--- src/rtl/fifo_wr_arbiter.sv ---
// Round-robin arbiter sharing one FIFO write port among NUM_REQ producers.
// Ports: clk, rst_n, req/data/gnt (producers), fifo_* (FIFO side), err_overflow; ARB_STATS_EN adds wr_count/stall_count.
module fifo_wr_arbiter #(
  parameter int FIFO_WIDTH = 16,
  parameter int NUM_REQ    = 4,
  parameter int MAX_BURST  = 2
) (
  input  logic                          clk,
  input  logic                          rst_n,
  input  logic [NUM_REQ-1:0]            req,
  input  logic [NUM_REQ*FIFO_WIDTH-1:0] data,
  output logic [NUM_REQ-1:0]            gnt,
  output logic                          fifo_wr_en,
  output logic [FIFO_WIDTH-1:0]         fifo_data_in,
  input  logic                          fifo_full,
  input  logic                          fifo_almostfull,
  input  logic                          fifo_overflow,
  output logic                          err_overflow
`ifdef ARB_STATS_EN
  ,
  output logic [15:0]                   wr_count,
  output logic [15:0]                   stall_count
`endif
);

  localparam int IW = $clog2(NUM_REQ);

  localparam logic IDLE = 1'b0;
  localparam logic BUSY = 1'b1;

  logic                  state;
  logic [IW-1:0]         owner;
  logic [IW-1:0]         rr_ptr;
  logic [IW-1:0]         pick;
  logic [IW-1:0]         rr_next;
  logic [3:0]            burst_cnt;
  logic                  found;
  logic                  stall;
  logic                  xfer;
  logic                  last;
  logic                  rel;
  logic [FIFO_WIDTH-1:0] owner_data;

  // Almostfull only matters when a write is already registered:
  // that write takes the last free slot.
  assign stall = fifo_full | (fifo_almostfull & fifo_wr_en);

  always_comb begin
    int j;
    logic [IW-1:0] idx;
    j     = 0;
    idx   = '0;
    found = 1'b0;
    pick  = rr_ptr;
    for (int k = 0; k < NUM_REQ; k++) begin
      j = int'(rr_ptr) + k;
      if (j >= NUM_REQ) j = j - NUM_REQ;
      idx = IW'(j);
      if (!found && req[idx]) begin
        found = 1'b1;
        pick  = idx;
      end
    end
  end

  always_comb begin
    owner_data = '0;
    for (int i = 0; i < NUM_REQ; i++) begin
      if (owner == IW'(i))
        owner_data = data[i*FIFO_WIDTH +: FIFO_WIDTH];
    end
  end

  always_comb begin
    gnt = '0;
    if (state == BUSY && !stall)
      gnt[owner] = 1'b1;
  end

  assign xfer    = (state == BUSY) & req[owner] & ~stall;
  assign last    = (burst_cnt == 4'(MAX_BURST - 1));
  assign rel     = (state == BUSY) & ((xfer & last) | ~req[owner]);
  assign rr_next = (owner == IW'(NUM_REQ - 1)) ? '0 : owner + 1'b1;

  always_ff @(posedge clk or negedge rst_n) begin
    if (!rst_n) begin
      state        <= IDLE;
      owner        <= '0;
      rr_ptr       <= '0;
      burst_cnt    <= '0;
      fifo_wr_en   <= 1'b0;
      fifo_data_in <= '0;
    end else begin
      case (state)
        IDLE: begin
          fifo_wr_en <= 1'b0;
          if (found) begin
            owner     <= pick;
            burst_cnt <= '0;
            state     <= BUSY;
          end
        end
        BUSY: begin
          fifo_wr_en <= xfer;
          if (xfer) begin
            fifo_data_in <= owner_data;
            burst_cnt    <= burst_cnt + 4'd1;
          end
          if (rel) begin
            rr_ptr <= rr_next;
            state  <= IDLE;
          end
        end
        default: state <= IDLE;
      endcase
    end
  end

  always_ff @(posedge clk or negedge rst_n) begin
    if (!rst_n)
      err_overflow <= 1'b0;
    else if (fifo_overflow)
      err_overflow <= 1'b1;
  end

`ifdef ARB_STATS_EN
  always_ff @(posedge clk or negedge rst_n) begin
    if (!rst_n) begin
      wr_count    <= '0;
      stall_count <= '0;
    end else begin
      if (fifo_wr_en && wr_count != 16'hFFFF)
        wr_count <= wr_count + 16'd1;
      if (state == BUSY && req[owner] && stall &&
          stall_count != 16'hFFFF)
        stall_count <= stall_count + 16'd1;
    end
  end
`endif

endmodule

--- config.mk ---
export PLATFORM = ihp-sg13g2
export DESIGN_NAME = fifo_wr_arbiter
export DESIGN_NICKNAME = d
export VERILOG_FILES = /design/src/rtl/fifo_wr_arbiter.sv
export SDC_FILE = /design/constraint.sdc
export NUM_CORES = 1
export LEC_CHECK = 0
export BUFFER_PORTS_ARGS = -buffer_cell sg13g2_buf_2
export CORE_MARGIN = 25
export CORE_UTILIZATION = 30
export DETAILED_ROUTE_END_ITERATION = 8
export HOLD_SLACK_MARGIN = 0.1
export SLEW_MARGIN = 20
export SYNTH_ARGS = -nofsm -noshare
export SYNTH_HDL_FRONTEND = slang
export SYNTH_SLANG_ARGS = --single-unit
--- constraint.sdc ---
create_clock -name clk -period 2.7 [get_ports clk]
set_input_delay 0 -clock clk [delete_from_list [all_inputs] [get_ports clk]]
set_output_delay 0 -clock clk [all_outputs]
set_load 0.01 [all_outputs]
==> results.sh <==
export IMPL_crit_path_frequent_cell="buf_1"
export IMPL_start_util=0.308
export IMPL_vdd_ir_drop_max_v=0.00382
export IMPL_grtUsagemetal3=0.0798
export IMPL_synth_top_area_frac=0.440
export IMPL_antenna_found_initial=0
export IMPL_die_x_um=150
export IMPL_drc=0
export IMPL_clock_latency_ns=0.20
export IMPL_yosys_most_used_dff="dfrbpq_1"
export IMPL_vias=1393
export IMPL_leakage_uw=0.385
export IMPL_pin_count=95
export IMPL_nNetsFinal=315
export IMPL_drv_fanout=0
export IMPL_worst_hold_path_type="input port to flop"
export IMPL_die_h_um=150
export IMPL_post_route_period_util=0.603
export IMPL_rr_worst_depth=6
export IMPL_cts_buffer_depth=2
export IMPL_crit_type="flop to flop"
export IMPL_tns_ns=0
export IMPL_worst_path_max_delay_cell="dfrbpq_1"
export IMPL_cp_end_kind="flop"
export IMPL_ys_types=24
export IMPL_powerDensity_nw_per_um2=468
export IMPL_fin_crit_ns=1.63
export IMPL_status="completed"
export IMPL_rows=26
export IMPL_drt_pass1_iterations=4
export IMPL_globalRoutemetal2Util=0.106
export IMPL_grt_max_degree=9
export IMPL_wl_per_cell_um=32.0
export IMPL_dp_hpwl_um=6660
export IMPL_yosys_top_cells_area="dfrbpq_1 44%, mux4_1 22%, mux2_1 12%, buf_8 2.4%, nand3_1 2.1%"
export IMPL_syn_area_um2=3010
export IMPL_antennaDiodeCount=0
export IMPL_cp_start_kind="flop"
export IMPL_hold_depth=3
export IMPL_grt_overflow=0
export IMPL_rsz0062_at_grt="no"
export IMPL_wirelength_um=7720
export IMPL_slew_viol_final=0
export IMPL_max_freq_mhz=615
export IMPL_area_growth_pct=32.2
export IMPL_synth_fp_nets=206
export IMPL_crit_arrival_ns=1.71
export IMPL_cp_max_fo=8
export IMPL_core_area_um2=9770
export IMPL_ys_warn_count=1
export IMPL_post_synth_cell_area_avg_um2=22.6
export IMPL_synth_seq_cells=27
export IMPL_portBuffers=94
export IMPL_grt_pass1_vias=1509
export IMPL_clock_sinks=27
export IMPL_die_area_um2=22500
export IMPL_grt_busiest_layer="Metal2"
export IMPL_tritoncts="built"
export IMPL_dr_first_iter_drc_count=68
export IMPL_synth_cells=133
export IMPL_worst_pin_slew_ns=0.327
export IMPL_metal4_usage=0
export IMPL_root_buffer="buf_4"
export IMPL_critPathRequiredTime_ns=2.78
export IMPL_yosys_area_top_type="dfrbpq_1"
export IMPL_utilization=0.407
export IMPL_htreeDepth=2
export IMPL_hold_viol=0
export IMPL_cp_cell_sequence="mux4_1 > nand3_1 > inv_4 > buf_1 > buf_1 > mux2_1"
export IMPL_drtAntennaViolNets=0
export IMPL_slowest_delay_ns=0.34
export IMPL_seq_area_frac_synth=0.440
export IMPL_finClkSkew_ns=0.00427
export IMPL_drive_above_1_share=0.419
export IMPL_finalSetupViolations=0
export IMPL_cts_buffers=5
export IMPL_slew_headroom=0.870
export IMPL_maxCapViolCount=0
export IMPL_clk_pin_slew_worst_paths_ns=0.05
export IMPL_via_per_inst=5.78
export IMPL_track_usage=0.0458
export IMPL_r2r_slack_ns=1.07
export IMPL_grt_pass1_wl_um=11000
export IMPL_n_tap_cell=0
export IMPL_gp_congestion=0.613
## metal layers
layer	wire length, µm	up-vias
Metal5	0	-
Metal4	52	0
Metal3	3780	16
Metal1	-	753
Metal2	3890	624
## Yosys cell counts (4+ instances only)
cell type	count
a21oi_1	6
o21ai_1	6
nor2_1	7
nand2_1	4
inv_1	5
nand3_1	7
dfrbpq_1	27
buf_1	5
mux4_1	17
or2_1	4
mux2_1	20
a21o_1	4
## worst paths after layout
| kind | start | endpoint |
|---|---|---|
| worst max-delay path | owner[0]$_DFFE_PN0P_ | fifo_data_in[8]$_DFFE_PN0P_ |
| worst max register to register | owner[0]$_DFFE_PN0P_ | fifo_data_in[8]$_DFFE_PN0P_ |
| worst min register to register | err_overflow$_DFFE_PN0P_ | err_overflow$_DFFE_PN0P_ |
| min in group asynchronous | rst_n | burst_cnt[1]$_DFFE_PN0P_ |
| max in group asynchronous | rst_n | fifo_data_in[5]$_DFFE_PN0P_ |
| worst min-delay path | data[29] | fifo_data_in[13]$_DFFE_PN0P_ |
## sequential cells by signal, indices dropped and copies added (netlist names)
register and count:
err_overflow 1, fifo_data_in 16, state 1, owner 2
burst_cnt 4, rr_ptr 2, fifo_wr_en 1
## timing repair
action | in CTS | in global routing
endpoints found under the hold margin | 6 | 0
setup buffers | 0 | 0
gates resized for setup | 0 | 0
hold buffers | 3 | 0
## cells by family after synthesis
kind of cell,share of synthesized area
buffers and inverters,0.0483
AOI/OAI and AO/OA,0.0628
muxes,0.336
xor gates and xnor gates,0.00483
DFF,0.440
and+or+nand+nor,0.108
## area by class of cell
type | count | area (µm²)
Sequential cell | 27 | 1320
Timing Repair Buffer | 110 | 996
Clock buffer | 5 | 72.6
Inverter | 6 | 38.1
Clock inverter | 1 | 5.44
Fill cell | 609 | 5790
Multi-Input combinational cell | 92 | 1540
## metrics by stage
step                      setup WS [ns]  instances  cell area (µm²)  hold WS, ns  total power, µW
final                              1.07        241             3970        0.136             1860
after global routing              0.942        241             3970        0.134             1970
after CTS                          1.05        241             3970        0.128             1880
after detailed placement           1.08        232             3850        0.174             1720
after global placement             1.13        232             3850        0.173             1710
after floorplan                    1.57        133             3010       0.0970             1490
## report_power, final
part           internal [µW]  total, µW  switching (µW)
clock network           69.7        154            84.5
registers                789        890             101
logic                    511        816             305
## worst max-delay path, delay by kind of cell, from the launching register on
| family | cells | cell delay [ns] |
|---|---|---|
| mux | 2 | 0.47 |
| buf+inv | 3 | 0.47 |
| flops | 1 | 0.34 |
| simple gates | 1 | 0.22 |
## placed cells by master (no fill, tap or decap), drive strengths merged, types with 6 or more instances in the layout
cell | netlist | final
buf | 8 | 112
dfrbpq | 27 | 27
mux2 | 20 | 20
nor2 | 7 | 7
mux4 | 17 | 17
o21ai | 6 | 6
nand3 | 7 | 7
inv | 6 | 7
a21oi | 7 | 7
No activity file was read; power rests on OpenSTA's default activity.
